===== src/rtl/dac_spi_pkg.sv =====
// Shared types and constants for the DAC SPI local-bus responder.
package dac_spi_pkg;

  localparam int FRAME_W = 24;
  localparam int DATA_W  = 16;
  localparam int ADR_W   = 7;
  localparam int RNW_POS = 23;
  localparam int TMR_W   = 16;

  localparam int CLK_DIV_DEF  = 4;
  localparam int CS_SETUP_DEF = 2;
  localparam int CS_HOLD_DEF  = 2;
  localparam int CS_GAP_DEF   = 4;

  typedef enum logic [2:0] {IDLE, SETUP, SHIFT, HOLD, DONE, GAP} state_t;

endpackage


===== src/rtl/dac_spi_clkgen.sv =====
// SCLK divider: half period CLK_DIV cycles, starts low, held cleared while disabled.
module dac_spi_clkgen #(
  parameter int CLK_DIV = 4
) (
  input  logic CLK,
  input  logic RST,
  input  logic en,
  output logic sclk,
  output logic rise_stb,
  output logic fall_stb
);

  localparam int CW = (CLK_DIV > 1) ? $clog2(CLK_DIV) : 1;

  logic [CW-1:0] cnt_q;
  logic          tc;

  assign tc       = (cnt_q == '0);
  assign rise_stb = en && tc && !sclk;
  assign fall_stb = en && tc && sclk;

  always_ff @(posedge CLK) begin
    if (RST || !en) begin
      cnt_q <= CW'(CLK_DIV - 1);
      sclk  <= 1'b0;
    end else if (tc) begin
      cnt_q <= CW'(CLK_DIV - 1);
      sclk  <= !sclk;
    end else begin
      cnt_q <= cnt_q - 1'b1;
    end
  end

endmodule


===== src/rtl/dac_spi_lb_slave.sv =====
// DAC SPI local-bus responder: one REQ/ACK request becomes one 24-bit mode-0 frame.
// Build option SPI_3WIRE_EN releases SDO during the read data phase (shared SDIO pin).
//
// state | meaning
// IDLE  | waiting for LB_REQ, CSn high
// SETUP | CSn low, CS_SETUP cycles before first SCLK
// SHIFT | 24 bit periods, SDO out / SDI sampled on SCLK rise
// HOLD  | SCLK low, CSn low for CS_HOLD cycles
// DONE  | CSn high, LB_ACK pulse, LB_RDAT loaded
// GAP   | CSn high >= CS_GAP cycles and until LB_REQ low
module dac_spi_lb_slave
  import dac_spi_pkg::*;
#(
  parameter int CLK_DIV  = CLK_DIV_DEF,
  parameter int CS_SETUP = CS_SETUP_DEF,
  parameter int CS_HOLD  = CS_HOLD_DEF,
  parameter int CS_GAP   = CS_GAP_DEF
) (
  input  logic              CLK,
  input  logic              RST,
  input  logic              LB_REQ,
  input  logic              LB_RNW,
  input  logic [ADR_W-1:0]  LB_ADR,
  input  logic [DATA_W-1:0] LB_WDAT,
  output logic              LB_ACK,
  output logic [DATA_W-1:0] LB_RDAT,
  output logic              BUSY,
  output logic              SPI_CSn,
  output logic              SPI_SCLK,
  output logic              SPI_SDO,
  output logic              SPI_SDO_OE,
  input  logic              SPI_SDI
);

  state_t               state_q, state_d;
  logic [TMR_W-1:0]     tmr_q, tmr_d;
  logic [4:0]           bit_q, bit_d;
  logic [FRAME_W-1:0]   frame_q;
  logic [DATA_W-1:0]    rx_q;
  logic                 rnw_q;
  logic                 sclk, rise_stb, fall_stb;
  logic                 sdo_raw;

  dac_spi_clkgen #(.CLK_DIV(CLK_DIV)) u_clkgen (
    .CLK      (CLK),
    .RST      (RST),
    .en       (state_q == SHIFT),
    .sclk     (sclk),
    .rise_stb (rise_stb),
    .fall_stb (fall_stb)
  );

  always_comb begin
    state_d = state_q;
    tmr_d   = tmr_q;
    bit_d   = bit_q;
    case (state_q)
      IDLE: if (LB_REQ) begin
        state_d = SETUP;
        tmr_d   = TMR_W'(CS_SETUP - 1);
        bit_d   = '0;
      end
      SETUP: if (tmr_q == '0) state_d = SHIFT;
             else tmr_d = tmr_q - 1'b1;
      SHIFT: if (fall_stb) begin
        if (bit_q == 5'(FRAME_W - 1)) begin
          state_d = HOLD;
          tmr_d   = TMR_W'(CS_HOLD - 1);
        end else begin
          bit_d = bit_q + 5'd1;
        end
      end
      HOLD: if (tmr_q == '0) state_d = DONE;
            else tmr_d = tmr_q - 1'b1;
      DONE: begin
        state_d = GAP;
        tmr_d   = TMR_W'(CS_GAP - 1);
      end
      GAP: if (tmr_q != '0) tmr_d = tmr_q - 1'b1;
           else if (!LB_REQ) state_d = IDLE;
      default: state_d = IDLE;
    endcase
  end

  always_ff @(posedge CLK) begin
    if (RST) begin
      state_q <= IDLE;
      tmr_q   <= '0;
      bit_q   <= '0;
      frame_q <= '0;
      rx_q    <= '0;
      rnw_q   <= 1'b0;
      LB_RDAT <= '0;
    end else begin
      state_q <= state_d;
      tmr_q   <= tmr_d;
      bit_q   <= bit_d;
      if (state_q == IDLE && LB_REQ) begin
        frame_q <= {LB_RNW, LB_ADR, LB_WDAT};
        rnw_q   <= LB_RNW;
      end else if (state_q == SHIFT && fall_stb) begin
        frame_q <= {frame_q[FRAME_W-2:0], 1'b0};
      end
      if (state_q == SHIFT && rise_stb)
        rx_q <= {rx_q[DATA_W-2:0], SPI_SDI};
      if (state_q == HOLD && state_d == DONE)
        LB_RDAT <= rnw_q ? rx_q : '0;
    end
  end

  assign BUSY     = (state_q != IDLE);
  assign LB_ACK   = (state_q == DONE);
  assign SPI_CSn  = !(state_q == SETUP || state_q == SHIFT || state_q == HOLD);
  assign SPI_SCLK = sclk;
  assign sdo_raw  = (state_q == SHIFT) ? frame_q[RNW_POS] : 1'b0;

`ifdef SPI_3WIRE_EN
  // Bus turnaround: bit_q index 8 is data bit 15, the first bit driven by the DAC.
  logic rd_turn;
  assign rd_turn    = rnw_q && ((state_q == SHIFT && bit_q >= 5'(FRAME_W - DATA_W))
                                || state_q == HOLD);
  assign SPI_SDO_OE = !rd_turn;
  assign SPI_SDO    = rd_turn ? 1'b0 : sdo_raw;
`else
  assign SPI_SDO_OE = 1'b1;
  assign SPI_SDO    = sdo_raw;
`endif

endmodule


===== config.mk =====
export PLATFORM = asap7
export DESIGN_NAME = dac_spi_lb_slave
export DESIGN_NICKNAME = d
export VERILOG_FILES = /design/src/rtl/dac_spi_pkg.sv /design/src/rtl/dac_spi_clkgen.sv /design/src/rtl/dac_spi_lb_slave.sv
export SDC_FILE = /design/constraint.sdc
export NUM_CORES = 1
export LEC_CHECK = 0
export ABC_AREA = 1
export BUFFER_PORTS_ARGS = -buffer_cell BUFx2_ASAP7_75t_R
export CORE_MARGIN = 0.75
export CORE_UTILIZATION = 64
export CORNER = BC
export CTS_CLUSTER_DIAMETER = 15
export DETAILED_ROUTE_END_ITERATION = 8
export PLACE_DENSITY = 0.89
export SLEW_MARGIN = 20
export SYNTH_ARGS = -nofsm -noshare
export SYNTH_HDL_FRONTEND = slang
export SYNTH_SLANG_ARGS = --single-unit

===== constraint.sdc =====
# times in ps, capacitances in fF
create_clock -name CLK -period 360 [get_ports CLK]
set_clock_uncertainty 5 [all_clocks]
set_input_delay 72 -clock CLK [delete_from_list [all_inputs] [get_ports CLK]]
set_output_delay 72 -clock CLK [all_outputs]
set_load 1 [all_outputs]

# Yosys cells after proc, flatten, opt, wreduce, memory -nomap -nowiden
# Cells that the tools add are included.
[totals]
latchBits = 0
memories = 0
elab_cells = 72
inputBits = 28
output_inout_bits = 22
mem_bits_rw = 0
ff_bits = 84
mem_bits_ro = 0
[op_classes]
reduce_logical = 25
n_shift = 0
eq_ne = 13
mul = 0
n_mux = 22
n_bitwise = 0
add_sub_neg = 3
div = 0
n_lt_le_gt_ge = 0
[op_table]
columns = ["cell", "count"]
rows = [
  ["$mux 16", 6],
  ["$pmux 16 s5", 1],
  ["$mux 24", 2],
  ["$mux 3", 7],
  ["$pmux 3 s6", 1],
  ["$logic_not 16->1", 1],
  ["$reduce_bool 16->1", 1],
  ["$sub 16x1->16 const B", 1],
  ["$mux 5", 3],
  ["$ne 2x2->1 const B", 6],
  ["$pmux 5 s2", 1],
  ["$eq 3x3->1 const B", 3],
  ["$logic_and 1x1->1", 7],
  ["$eq 3x2->1 const B", 2],
  ["$reduce_and 6->1", 1],
  ["$add 5x1->5 const B", 1],
  ["$eq 5x5->1 const B", 1],
  ["$reduce_bool 5->1", 1],
  ["$reduce_and 4->1", 1],
  ["$reduce_bool 2->1", 2],
  ["$reduce_or 2->1", 2],
  ["$eq 3x1->1 const B", 1],
  ["$logic_not 1->1", 3],
  ["$logic_not 3->1", 1],
  ["other kinds (5)", 7],
]

# Logic depth before layout (Yosys ltp)
# Gate-level depths: netlist of the first run.
[logic_depth]
ltp_word = 7
depth_mapped = 11
mapped_depth_nobuf = 9

# By module
# Synthesis of the first run repeated with hierarchy kept, for this count alone.
[hier_totals]
cells_unflattened = 590
area_unflattened_um2 = 71.704
[modules_own_cells]
columns = ["module", "area_per_inst_um2", "cells_per_inst", "n_inst", "seq_area_each_um2"]
rows = [
  ["dac_spi_lb_slave", 69.503, 574, 1, 23.620],
  ["dac_spi_clkgen", 2.202, 16, 1, 0.875],
]

# Worst setup path before layout of the first run
# No wires, ideal clock.
[synth_path]
path_kind = "in2reg"
start = "input port LB_REQ"
end = "register tmr_q[15]"
cell_stages = 10
setup_slack_ps = 135.4
required_time_ps = 339.6
setup_time_ps = 15.4
arrival_time_ps = 204.2
path_buffers = 2
cell_sequence = "BUFx2 INVx1 NAND2x1 OAI21x1 INVx2 OAI21x1 NOR2x2 BUFx6f OAI21x1 NOR2x1"
[synth_between]
elab_chain_len = 2
[synth_rtl]
columns = ["element", "line_no", "text"]
rows = [
  ["start, declared", "dac_spi_lb_slave.sv:21", "input logic LB_REQ,"],
  ["$ne 2x2->1 (no line)", "-", ""],
  ["$reduce_and 6->1 (no line)", "-", ""],
  ["end signal, assigned", "dac_spi_lb_slave.sv:96", "tmr_q <= tmr_d;"],
  ["end, declared", "dac_spi_lb_slave.sv:36", "logic [TMR_W-1:0] tmr_q, tmr_d;"],
]
# Every way passes these cells.
# A chain may end at the register's enable or synchronous reset.

# Final worst setup path of the first run
[layout_path]
start = "register state_q[2]"
end = "output port BUSY"
[layout_between]
elab_chain_len = 1
[layout_rtl]
columns = ["element", "line_no", "text"]
rows = [
  ["start, declared", "dac_spi_lb_slave.sv:35", "state_t state_q, state_d;"],
  ["start signal, assigned", "dac_spi_lb_slave.sv:95", "state_q <= state_d;"],
  ["$reduce_bool 3->1", "dac_spi_lb_slave.sv:111", "assign BUSY = (state_q != IDLE);"],
  ["end, declared", "dac_spi_lb_slave.sv:27", "output logic BUSY,"],
]
# Every way passes these cells.

==> metrics.md, run 1 <==
| Metric | Value |
|---|---|
| CORE AREA | `between 100 and 150 µm²` |
| Worst setup SP type | `flop` |
| Pins Over Slew Limit | `0` |
| DP Wirelength | `approximately 750 µm` |
| Crit path DAT | `about 200 ps` |
| Max-Cap Viols | `0` |
| IO buf count | `48` |
| Crit-path slowest cell | `DFFHQNx1` |
| Inserted Diodes | `0` |
| DR iter-0 viols | `94` |
| Unrepaired setup endpoints after global routing | `no` |
| Worst skew pair latency | `~50 ps` |
| Core Rows | `37` |
| Ys flop type | `DFFHQNx1` |
| Die Width | `around 12 µm` |
| Post-Route WL | `around 1.1 mm` |
| Crit path buf inv count | `3` |
| Max layer used | `M5` |
| Total Power | `1329 µW` |
| CP Cell Sequence | `INVx1 -> NOR2x2 -> INVx1 -> BUFx2` |
| Reg area | `approximately 24 µm²` |
| CP dominant cell by count | `INVx1` |
| Total gr overflow | `0` |
| Area of the die | `~140 µm²` |
| Root buffer selected by CTS | `BUFx2` |
| DRC errors left | `0` |
| Final hold vios | `0` |
| CP top delay family | `flip-flops` |
| Cell area power density | `around 18000 nW/µm²` |
| Final Setup Violations | `0` |
| Least-Margin Pin Slew | `150.7 ps` |
| Final hold slack | `between 30 and 40 ps` |
| Critical Path RT | `283 ps` |
| CTS H-Tree Depth | `3` |
| Seq cells post-synth | `84` |
| Post-synthesis async set-or-reset flop share | `0%` |
| Fin crit share | `78.30%` |
| Synth Instances | `549` |
| Routed length per placed instance | `between 1.5 and 2 µm` |
| Fill cell count | `~530` |
| Largest net degree at the start of global routing | `33` |
| Syn Nets | `between 500 and 600` |
| Routed vias/inst | `about 6.6` |
| Yosys cell types | `32` |
| TritonCTS clock tree | `done` |
| M3 routed WL | `523 µm` |
| Yosys warnings | `1` |
| Sequential-to-total area share from yosys stat | `approximately 36%` |
| Routed vias | `4384` |
| Num CTS Buffers | `9` |
| Die Span Y | `between 10 and 15 µm` |
| First-pass GRT wire length | `~1.8 mm` |
| Post-route minimum period | `approximately 280 ps` |
| Starting Density | `about two thirds` |
| TritonRoute pass-1 iters | `2` |
| Nets | `just over 600` |
| Share of layout cells above drive strength 1 | `a little under a third` |
| Most frequent cells in the layout | `87 x INVx1, 84 x DFFHQNx1, 81 x NAND2x1, 57 x BUFx2` |
| Mean post-synth cell area | `approximately 0.12 µm²` |
| Leak Pwr | `~0.046 µW` |
| Crit Path Class | `reg -> out` |
| Area grow syn2layout | `8.329%` |
| Vias in the first global route | `4200` |
| Wl on M2 | `approximately 430 µm` |
| Clk slew on worst S/H paths | `34 ps` |
| Post-route ant nets | `0` |
| Commonest non-fill, non-tap cell in the layout | `INVx1` |
| Setup TNS | `0 ps` |
| Clk buf depth | `2` |
| Synth top area cells | `DFFHQNx1 36%, NAND2x1 11%, AOI21x1 7.3%` |
| VDD IR max | `roughly 6.7 mV` |
| Crit path max fanout | `17` |
| CP Capture Type | `output pin` |
| Cts hold-fix bufs | `0` |
| # Post-CTS Setup Buffers | `0` |
| Dominant cell type by area after synthesis | `DFFHQNx1` |
| M4 wirelength from detailed routing | `69 µm` |
| Post_cts resized | `0` |
| I/O pin count | `50` |
| Share of the synthesized area in the top cell type | `between 30% and 40%` |
| Maximum clock rate | `between 3000 and 4000 MHz` |
| Worst min path class | `reg -> reg` |
| Slew HR | `between 50% and 60%` |
| Area of the mapped netlist | `67.23 µm²` |
| GRT Resource Usage Total | `9.859%` |
| GP Congestion | `around 0.55` |
| Clk sinks | `84` |
| Max stage delay on crit path | `64 ps` |
| Status | `finished clean` |
| Area of the multi-input gates | `approximately 36 µm²` |
## where the power goes
part	switching (µW)	internal, µW	leakage, µW	total [µW]
Sequential	36.4	424	0.0137	460
Clock	138	154	0.00204	292
Combinational	370	207	0.0301	577
Total	544	785	0.0459	1330
## Yosys cell counts, types with 2 or more instances
cell / number
NAND3x1: 18
AOI21x1: 42
AOI211x1: 2
BUFx3: 2
AND3x1: 3
INVx1: 87
AND2x2: 42
OAI21x1: 18
NOR2x1: 31
INVx2: 3
OA21x2: 31
BUFx6f: 4
OR4x1: 3
AO32x1: 13
BUFx2: 22
XOR2x2: 3
NOR2x2: 7
AO21x1: 18
OA211x2: 18
NAND2x1: 81
AND4x1: 2
NAND2x2: 6
DFFHQNx1: 84
## final cells by class
cell class                 count  share of cell area, %
clock inverter                 4                 0.5005
timing repair buffer          52                  5.285
tap                           74                  2.963
multi-input combinational    343                  49.25
inverter                      91                  5.606
clock buffer                  12                  2.703
sequential                    84                  33.63
tie                            1                0.06006
## layer usage
layer,track usage (%),vias to the layer above
M6,0,0
M3,19.88,175
M4,2.135,34
M5,3.427,0
M1,-,1819
M2,22.76,2356
M7,0,-
## metrics by stage
stage	utilization [%]	instances	setup slack [ps]	area, µm²
2_1_floorplan	-	549	135.4	67.23
3_3_place_gp	69.14	645	93.94	70.49
3_5_place_dp	69.14	645	88.62	70.49
5_1_grt	71.43	661	65.32	72.83
6_report	71.43	661	78.12	72.83
4_1_cts	71.43	661	77.24	72.83
## final timing paths
kind,from,end,slack (ps),cells after the start
max,state_q[2]$_SDFF_PP0_,BUSY,78,4
min,bit_q[2]$_SDFFE_PP0P_,bit_q[2]$_SDFFE_PP0P_,33,1
max reg2reg,state_q[2]$_SDFF_PP0_,frame_q[10]$_SDFFE_PP0P_,79,8
min reg2reg,bit_q[2]$_SDFFE_PP0P_,bit_q[2]$_SDFFE_PP0P_,33,1
## sequential cells by signal (all words and copies together) (netlist names)
signal	flops
tmr_q	16
rx_q	16
u_clkgen.sclk	1
u_clkgen.cnt_q	2
bit_q	5
LB_RDAT	16
rnw_q	1
frame_q	24
state_q	3
## cell families after synthesis
| kind of cell | Yosys count | synth area share [%] |
|---|---|---|
| flip-flops | 84 | 36.43 |
| other | 1 | 0.06506 |
| AO/OA/AOI/OAI | 143 | 23.57 |
| AND/OR/NAND/NOR | 197 | 29.06 |
| XOR/XNOR | 3 | 0.7157 |
| buffers and inverters | 121 | 10.15 |
Note: power is estimated with default switching activity, not from simulation.
==> run 2, diff against run 1 <==
CORE_UTILIZATION = 60   (was 64)
PLACE_DENSITY = 0.84   (was 0.89)
clock period = 270 ps   (was 360 ps; I/O delays follow)
==> run 2 against run 1 <==
Against the previous run: non-clock buffer count grew 8; global-route usage shrank 0.46 points; clock power grew 35%; worst hold slack lost 16 ps; register-to-register slack lost 59 ps; combinational power grew 37%; critical path depth grew 1; critical endpoint unchanged; largest cell class unchanged.
==> metrics.md, run 2 (same netlist as run 1, synthesis figures left out) <==
| Metric | Value |
|---|---|
| Status | `finished clean` |
| Gate power share | `44.1% (+0.7 points)` |
| Commonest non-fill, non-tap cell in the layout | `INVx1` |
| Total gr overflow | `0 (unchanged)` |
| Pins Over Slew Limit | `0 (unchanged)` |
| CP Cell Sequence | `INVx1 -> NOR2x2 -> BUFx3 -> INVx1 -> BUFx2` |
| Crit path DAT | `201 ps (-4 ps)` |
| Top reg by flops | `frame_q` |
| Routed vias | `4343 (-0.94%)` |
| Placed cells | `655 (+1.6%)` |
| Final Setup Violations | `0 (unchanged)` |
| Slew HR | `53.54% (+0.63 points)` |
| Clk slew on worst S/H paths | `34 ps (about the same)` |
| Max stage delay on crit path | `55 ps (-9 ps)` |
| Wl on M2 | `442 µm (+2.8%)` |
| Area of the die | `146.0 µm² (+5.8%)` |
| GP Congestion | `0.5435 (-1.3%)` |
| IO buf count | `48 (unchanged)` |
| TritonRoute pass-1 iters | `4 (+2)` |
| Leak Pwr | `0.04695 µW (+2.4%)` |
| Crit Path Class | `reg -> out` |
| VDD IR max | `11.04 mV (+65%)` |
| I/O pin count | `50 (unchanged)` |
| Seq pwr share | `34.0% (-0.6 points)` |
| Inserted Diodes | `0 (unchanged)` |
| Worst skew pair latency | `50 ps (about the same)` |
| CTS H-Tree Depth | `3 (unchanged)` |
| Critical Path RT | `211 ps (-72 ps)` |
| Cts hold-fix bufs | `0 (unchanged)` |
| DR iter-0 viols | `48 (-49%)` |
| # Post-CTS Setup Buffers | `0 (unchanged)` |
| Least-Margin Pin Slew | `148.7 ps (-2.030 ps)` |
| Post-route ant nets | `0 (unchanged)` |
| Fin cells | `671 (+1.5%)` |
| Core Rows | `38 (+2.7%)` |
| Vias in the first global route | `4270 (+1.7%)` |
| Num CTS Buffers | `9 (unchanged)` |
| Routed vias/inst | `6.472 (-2.4%)` |
| First-pass GRT wire length | `1.846 mm (+2.2%)` |
| Crit-path slowest cell | `DFFHQNx1` |
| Grt M3 use | `19.14% (-0.74 points)` |
| Cell area power density | `24290 nW/µm² (+33%)` |
| Starting Density | `62.23% (-3.7 points)` |
| Worst min path class | `in -> reg` |
| Die Width | `12.09 µm (+2.9%)` |
| GRT Resource Usage Total | `9.403% (-0.46 points)` |
| M4 usage | `2.054% (-0.081 points)` |
| Largest net degree at the start of global routing | `33 (unchanged)` |
| M4 wirelength from detailed routing | `69 µm (unchanged)` |
| Share of layout cells above drive strength 1 | `31.93% (+1.1 points)` |
| Area grow syn2layout | `9.955%` |
| Maximum clock rate | `3847 MHz` |
| CP Capture Type | `output pin` |
| Post-Route WL | `1.084 mm (+3.2%)` |
| Root buffer selected by CTS | `BUFx2` |
| Crit path max fanout | `15 (-2)` |
| Routed length per placed instance | `1.615 µm (+1.7%)` |
| GR Util M2 | `21.50% (-1.3 points)` |
| Worst setup SP type | `flop` |
| Setup TNS | `0 ps (unchanged)` |
| GRT Max-Usage Layer | `M2` |
| M3 routed WL | `546 µm (+4.4%)` |
| Final hold slack | `17.00 ps (-15.78 ps)` |
| Nets | `618 (+1.3%)` |
| Net Sw Frac | `40.53% (-0.41 points)` |
| Max-Cap Viols | `0 (unchanged)` |
| P_sw | `727.8 µW (+34%)` |
| Post-route minimum period | `about 260 ps` |
| DRC errors left | `0 (unchanged)` |
| Final hold vios | `0 (unchanged)` |
| DP Wirelength | `780.7 µm (+4.7%)` |
| Max reg flops | `24 (unchanged)` |
| Clk buf depth | `2 (unchanged)` |
| CORE AREA | `108.0 µm² (+6.0%)` |
| Clk sinks | `84 (unchanged)` |
| Clock share of power | `21.9% (about the same)` |
| CP dominant cell by count | `INVx1` |
| TritonCTS clock tree | `done` |
| Post-Route Utilization | `68.42% (-3.0 points)` |
| Cell Int Power | `1068 µW (+36%)` |
| Die Span Y | `12.09 µm (+2.9%)` |
| Most frequent cells in the layout | `87 x INVx1, 83 x DFFHQNx1, 81 x NAND2x1, 57 x BUFx2` |
| Fin crit share | `96.28%` |
| Unrepaired setup endpoints after global routing | `no` |
run 2: changes by cell type in the layout (fill, tap and decap cells not counted):
| cell | before | now |
|---|---|---|
| CKINVDCx5p33 | 0 | 1 |
| BUFx6f | 0 | 1 |
| INVx3 | 2 | 1 |
| INVx5 | 2 | 1 |
| BUFx4f | 0 | 1 |
| DFFHQNx1 | 84 | 83 |
| DFFHQNx2 | 0 | 1 |
| BUFx3 | 4 | 11 |
run 2: worst paths after layout:
| kind | endpoint | startpoint | depth (start not counted) | slack (ps) |
|---|---|---|---|---|
| max reg2reg | tmr_q[2]$_SDFFE_PP0P_ | bit_q[0]$_SDFFE_PP0P_ | 9 | 20 |
| max | BUSY | state_q[2]$_SDFF_PP0_ | 5 | 10 |
| min reg2reg | bit_q[2]$_SDFFE_PP0P_ | bit_q[2]$_SDFFE_PP0P_ | 1 | 33 |
| min | rx_q[0]$_SDFFE_PP0P_ | SPI_SDI | 2 | 17 |
run 2: power groups by stage:
stage | sequential (µW) | combinational (µW) | clock (µW)
after global routing | 613 | 826 | 411
after global placement | 627 | 777 | 0
final | 610 | 792 | 393
after CTS | 610 | 792 | 396
after floorplan | 616 | 739 | 0
after detailed placement | 628 | 787 | 0
run 2: critical path, delay by kind of cell (launching register included):
kind,cells,cell delay (ps)
buffers and inverters,4,73
flip-flops,1,55
AND/OR/NAND/NOR,1,18
run 2: area by class of cell:
class / instances / area, µm²
fill: 568 / 34.12
tie: 1 / 0.04374
clock inverter: 3 / 0.5103
timing repair buffer: 60 / 4.607
clock buffer: 13 / 2.085
inverter: 91 / 4.082
tap: 76 / 2.216
multi-input combinational: 343 / 35.87
sequential: 84 / 24.51
run 2: per-layer routing:
layer,vias to the layer above,share of wire [%]
M7,-,0
M6,0,0
M5,0,2.4
M4,32,6.4
M3,179,50
M2,2297,41
M1,1835,-
run 2: repair_timing:
item	in CTS	in global routing
endpoints found under the hold margin	0	0
gates resized for setup	0	1
endpoints found under the setup margin	0	1
run 2: metrics by stage:
stage	setup slack [ps]	power (µW)	area, µm²
floorplan	45.92	1356	67.23
global placement	21.74	1405	71.31
detailed placement	17.89	1416	71.31
CTS	8.026	1797	73.91
global route	2.893	1850	73.92
finish	10.04	1796	73.92
==> run 3, diff against run 2 <==
ABC_AREA = not set   (was 1)
CORE_UTILIZATION = 59   (was 60)
PLACE_DENSITY = 0.83   (was 0.84)
==> run 3 against run 2 <==
Against the previous run: worst hold slack better by 6.4 ps; via count down 6.0%; sequential cell count unchanged; utilization down 2.8 points; sequential power up 11%; non-clock buffer count down 3; combinational power up 14%; first-iteration DRC count rose to 3.3 times the previous value.
==> metrics.md, run 3 <==
| Metric | Value |
|---|---|
| Post-synth top cells | `84 x DFFHQNx1, 64 x NAND2x1, 52 x OA21x2` |
| CORE AREA | `102.5 µm² (-5.1%)` |
| CP Capture Type | `output pin` |
| R2r setup slk | `30 ps (+10 ps)` |
| Worst min path class | `in -> reg` |
| Total Power | `1881 µW (+4.8%)` |
| Clk sinks | `84 (unchanged)` |
| Worst setup SP type | `flop` |
| Share of the synthesized area in the top cell type | `39.34% (+2.9 points)` |
| Leak Pwr | `0.04375 µW (-6.8%)` |
| R2r startpoint | `state_q[0]$_SDFF_PP0_` |
| Slew HR | `64.61% (+11 points)` |
| Crit-path slowest cell | `DFFHQNx1` |
| Setup crit start | `state_q[1]$_SDFF_PP0_` |
| Share of layout cells above drive strength 1 | `34.48% (+2.5 points)` |
| Core Rows | `37 (-2.6%)` |
| # Post-CTS Setup Buffers | `0 (unchanged)` |
| CP top delay family | `flip-flops` |
| Routed vias/inst | `6.813 (+5.3%)` |
| Synth top area cells | `DFFHQNx1 39%, NAND2x1 9.0%, OA21x2 8.5%` |
| Post-route minimum period | `256.5 ps (-3.491 ps)` |
| Die Width | `11.77 µm (-2.6%)` |
| Maximum clock rate | `3899 MHz (+1.4%)` |
| GRT Resource Usage Total | `9.164% (-0.24 points)` |
| TritonRoute pass-1 iters | `4 (unchanged)` |
| Crit path DAT | `197 ps (-3 ps)` |
| Final Setup Violations | `0 (unchanged)` |
| Yosys warnings | `1 (unchanged)` |
| Clk buf depth | `2 (unchanged)` |
| Status | `finished clean` |
| Most frequent cell after synthesis | `DFFHQNx1` |
| CP Cell Sequence | `INVx1 -> NAND2x1 -> NOR2x1 -> BUFx2` |
| Crit Path Class | `reg -> out` |
| Post-Route WL | `980 µm (-9.6%)` |
| Ys flop type | `DFFHQNx1` |
| Num CTS Buffers | `9 (unchanged)` |
| Worst skew pair latency | `50 ps (about the same)` |
| First-pass GRT wire length | `1.688 mm (-8.6%)` |
| Largest net degree at the start of global routing | `52 (+58%)` |
| Post-Route Utilization | `65.60% (-2.8 points)` |
| Unrepaired setup endpoints after global routing | `no` |
| Max-Cap Viols | `0 (unchanged)` |
| Dominant cell type by area after synthesis | `DFFHQNx1` |
| Vias in the first global route | `4025 (-5.7%)` |
| Inserted Diodes | `0 (unchanged)` |
| Worst setup endpoint | `SPI_SDO` |
| Reg-to-Reg End | `frame_q[9]$_SDFFE_PP0P_` |
| Fin crit share | `94.99% (-1.3 points)` |
| Area grow syn2layout | `8.009%` |
| Sequential-to-total area share from yosys stat | `39.34% (+2.9 points)` |
| Starting Density | `60.74% (-1.5 points)` |
| Post_cts resized | `0 (unchanged)` |
| Commonest non-fill, non-tap cell in the layout | `DFFHQNx1` |
| Root buffer selected by CTS | `BUFx2` |
| Crit path max fanout | `9 (-6)` |
| DR iter-0 viols | `157 (+230%)` |
| Area of the die | `138.6 µm² (-5.1%)` |
| Cell area power density | `27970 nW/µm² (+15%)` |
| Critical Path RT | `211 ps (about the same)` |
| Area of the mapped netlist | `62.26 µm² (-7.4%)` |
| I/O pin count | `50 (unchanged)` |
| Setup TNS | `0 ps (unchanged)` |
| Reg2Reg Depth | `6 (-3)` |
| Max stage delay on crit path | `63 ps (+8 ps)` |
| Post-route ant nets | `0 (unchanged)` |
| Die Span Y | `11.77 µm (-2.6%)` |
| VDD IR max | `9.940 mV (-10%)` |
| DP Wirelength | `658.7 µm (-16%)` |
| IO buf count | `48 (unchanged)` |
| Clk slew on worst S/H paths | `32 ps (-2 ps)` |
| Seq cells post-synth | `84 (unchanged)` |
| Synth Instances | `491 (-11%)` |
| Routed length per placed instance | `1.636 µm (+1.3%)` |
| TritonCTS clock tree | `done` |
| Most frequent cells in the layout | `84 x DFFHQNx1, 64 x NAND2x1, 57 x BUFx2, 52 x OA21x2, 47 x INVx1` |
| Yosys cell types | `36 (+13%)` |
| CTS H-Tree Depth | `3 (unchanged)` |
| Cts hold-fix bufs | `0 (unchanged)` |
| Nets | `549 (-11%)` |
| GP Congestion | `0.5571 (+2.5%)` |
| Post-synthesis async set-or-reset flop share | `0% (unchanged)` |
| Pins Over Slew Limit | `0 (unchanged)` |
| Top reg by flops | `frame_q` |
| Routed vias | `4081 (-6.0%)` |
| DRC errors left | `0 (unchanged)` |
| Syn Nets | `519 (-10%)` |
| Total gr overflow | `0 (unchanged)` |
| Critical Path Stages | `4 (-1)` |
| Crit path buf inv count | `2 (-2)` |
| Least-Margin Pin Slew | `113.3 ps (-35.41 ps)` |
| Max reg flops | `24 (unchanged)` |
| Final hold vios | `0 (unchanged)` |
| Mean post-synth cell area | `0.1268 µm² (+3.5%)` |
## run 3: cell types whose count changed after synthesis, moves of 7 or more
| cell | before | now |
|---|---|---|
| OR3x1 | 0 | 31 |
| AND2x2 | 42 | 13 |
| AND3x1 | 3 | 17 |
| NAND3x1 | 18 | 1 |
| OA21x2 | 31 | 52 |
| AO21x1 | 18 | 6 |
| AND4x1 | 2 | 9 |
| NAND2x1 | 81 | 64 |
| AOI21x1 | 42 | 21 |
| NOR2x1 | 31 | 43 |
| INVx1 | 87 | 47 |
| OAI21x1 | 18 | 1 |
## run 3: power breakdown
part	internal, µW	total [µW]	switching [µW]
Sequential	593	676	83.8
Combinational	423	902	478
Clock	130	303	173
Total	1150	1880	735
## run 3: cells by family (layout without fill, tap and decap cells)
logic type / Yosys count / in the layout / synth area share, %
simple gates: 195 / 195 / 28.74
compound gates: 119 / 119 / 21.69
other cells: 1 / 1 / 0.07026
buf+inv: 86 / 120 / 8.618
xor+xnor: 6 / 6 / 1.546
flops: 84 / 84 / 39.34
## run 3: final cells by class
class	count	area [µm²]
clock buffers	11	1.327
fillers	548	35.25
tie cells	1	0.04374
multi-input cells	320	32.35
well taps	74	2.158
inverters	48	2.114
flip-flops and latches	84	24.49
repair buffers	57	4.403
clock inverters	4	0.3499
## run 3: how the worst min path moves through the flow
stage | startpoint | to | slack (ps) | cells past startpoint
final | LB_WDAT[0] | frame_q[0]$_SDFFE_PP0P_ | 23 | 4
after global routing | LB_WDAT[0] | frame_q[0]$_SDFFE_PP0P_ | 19 | 4
after CTS | LB_WDAT[0] | frame_q[0]$_SDFFE_PP0P_ | 22 | 4
after detailed placement | tmr_q[15]$_SDFFE_PP0P_ | tmr_q[15]$_SDFFE_PP0P_ | 32 | 1
after global placement | tmr_q[15]$_SDFFE_PP0P_ | tmr_q[15]$_SDFFE_PP0P_ | 32 | 1
after floorplan | tmr_q[15]$_SDFFE_PP0P_ | tmr_q[15]$_SDFFE_PP0P_ | 30 | 1
## run 3: routing by layer
metal	vias to the layer above	GRT usage, %	routed length, µm
M7	-	0	0
M4	43	3.217	76
M3	171	17.82	467
M2	2157	21.06	402
M6	0	0	0
M1	1710	-	-
M5	0	2.821	33
## run 3: stage by stage
stage               hold WS (ps)  setup slack, ps  area [µm²]  std cells
finish                     23.40            13.53       67.24        599
detailed placement         32.04            36.68       65.57        584
CTS                        21.92            13.01       67.24        599
floorplan                  30.48            54.59       62.26        491
global placement           31.78            38.59       65.57        584
global route               19.33            2.513       67.24        599
## run 3: tightest hold or removal path: stages
cell	delay (ps)
BUFx2	11
NAND2x1	8
OA21x2	13
NOR2x1	6
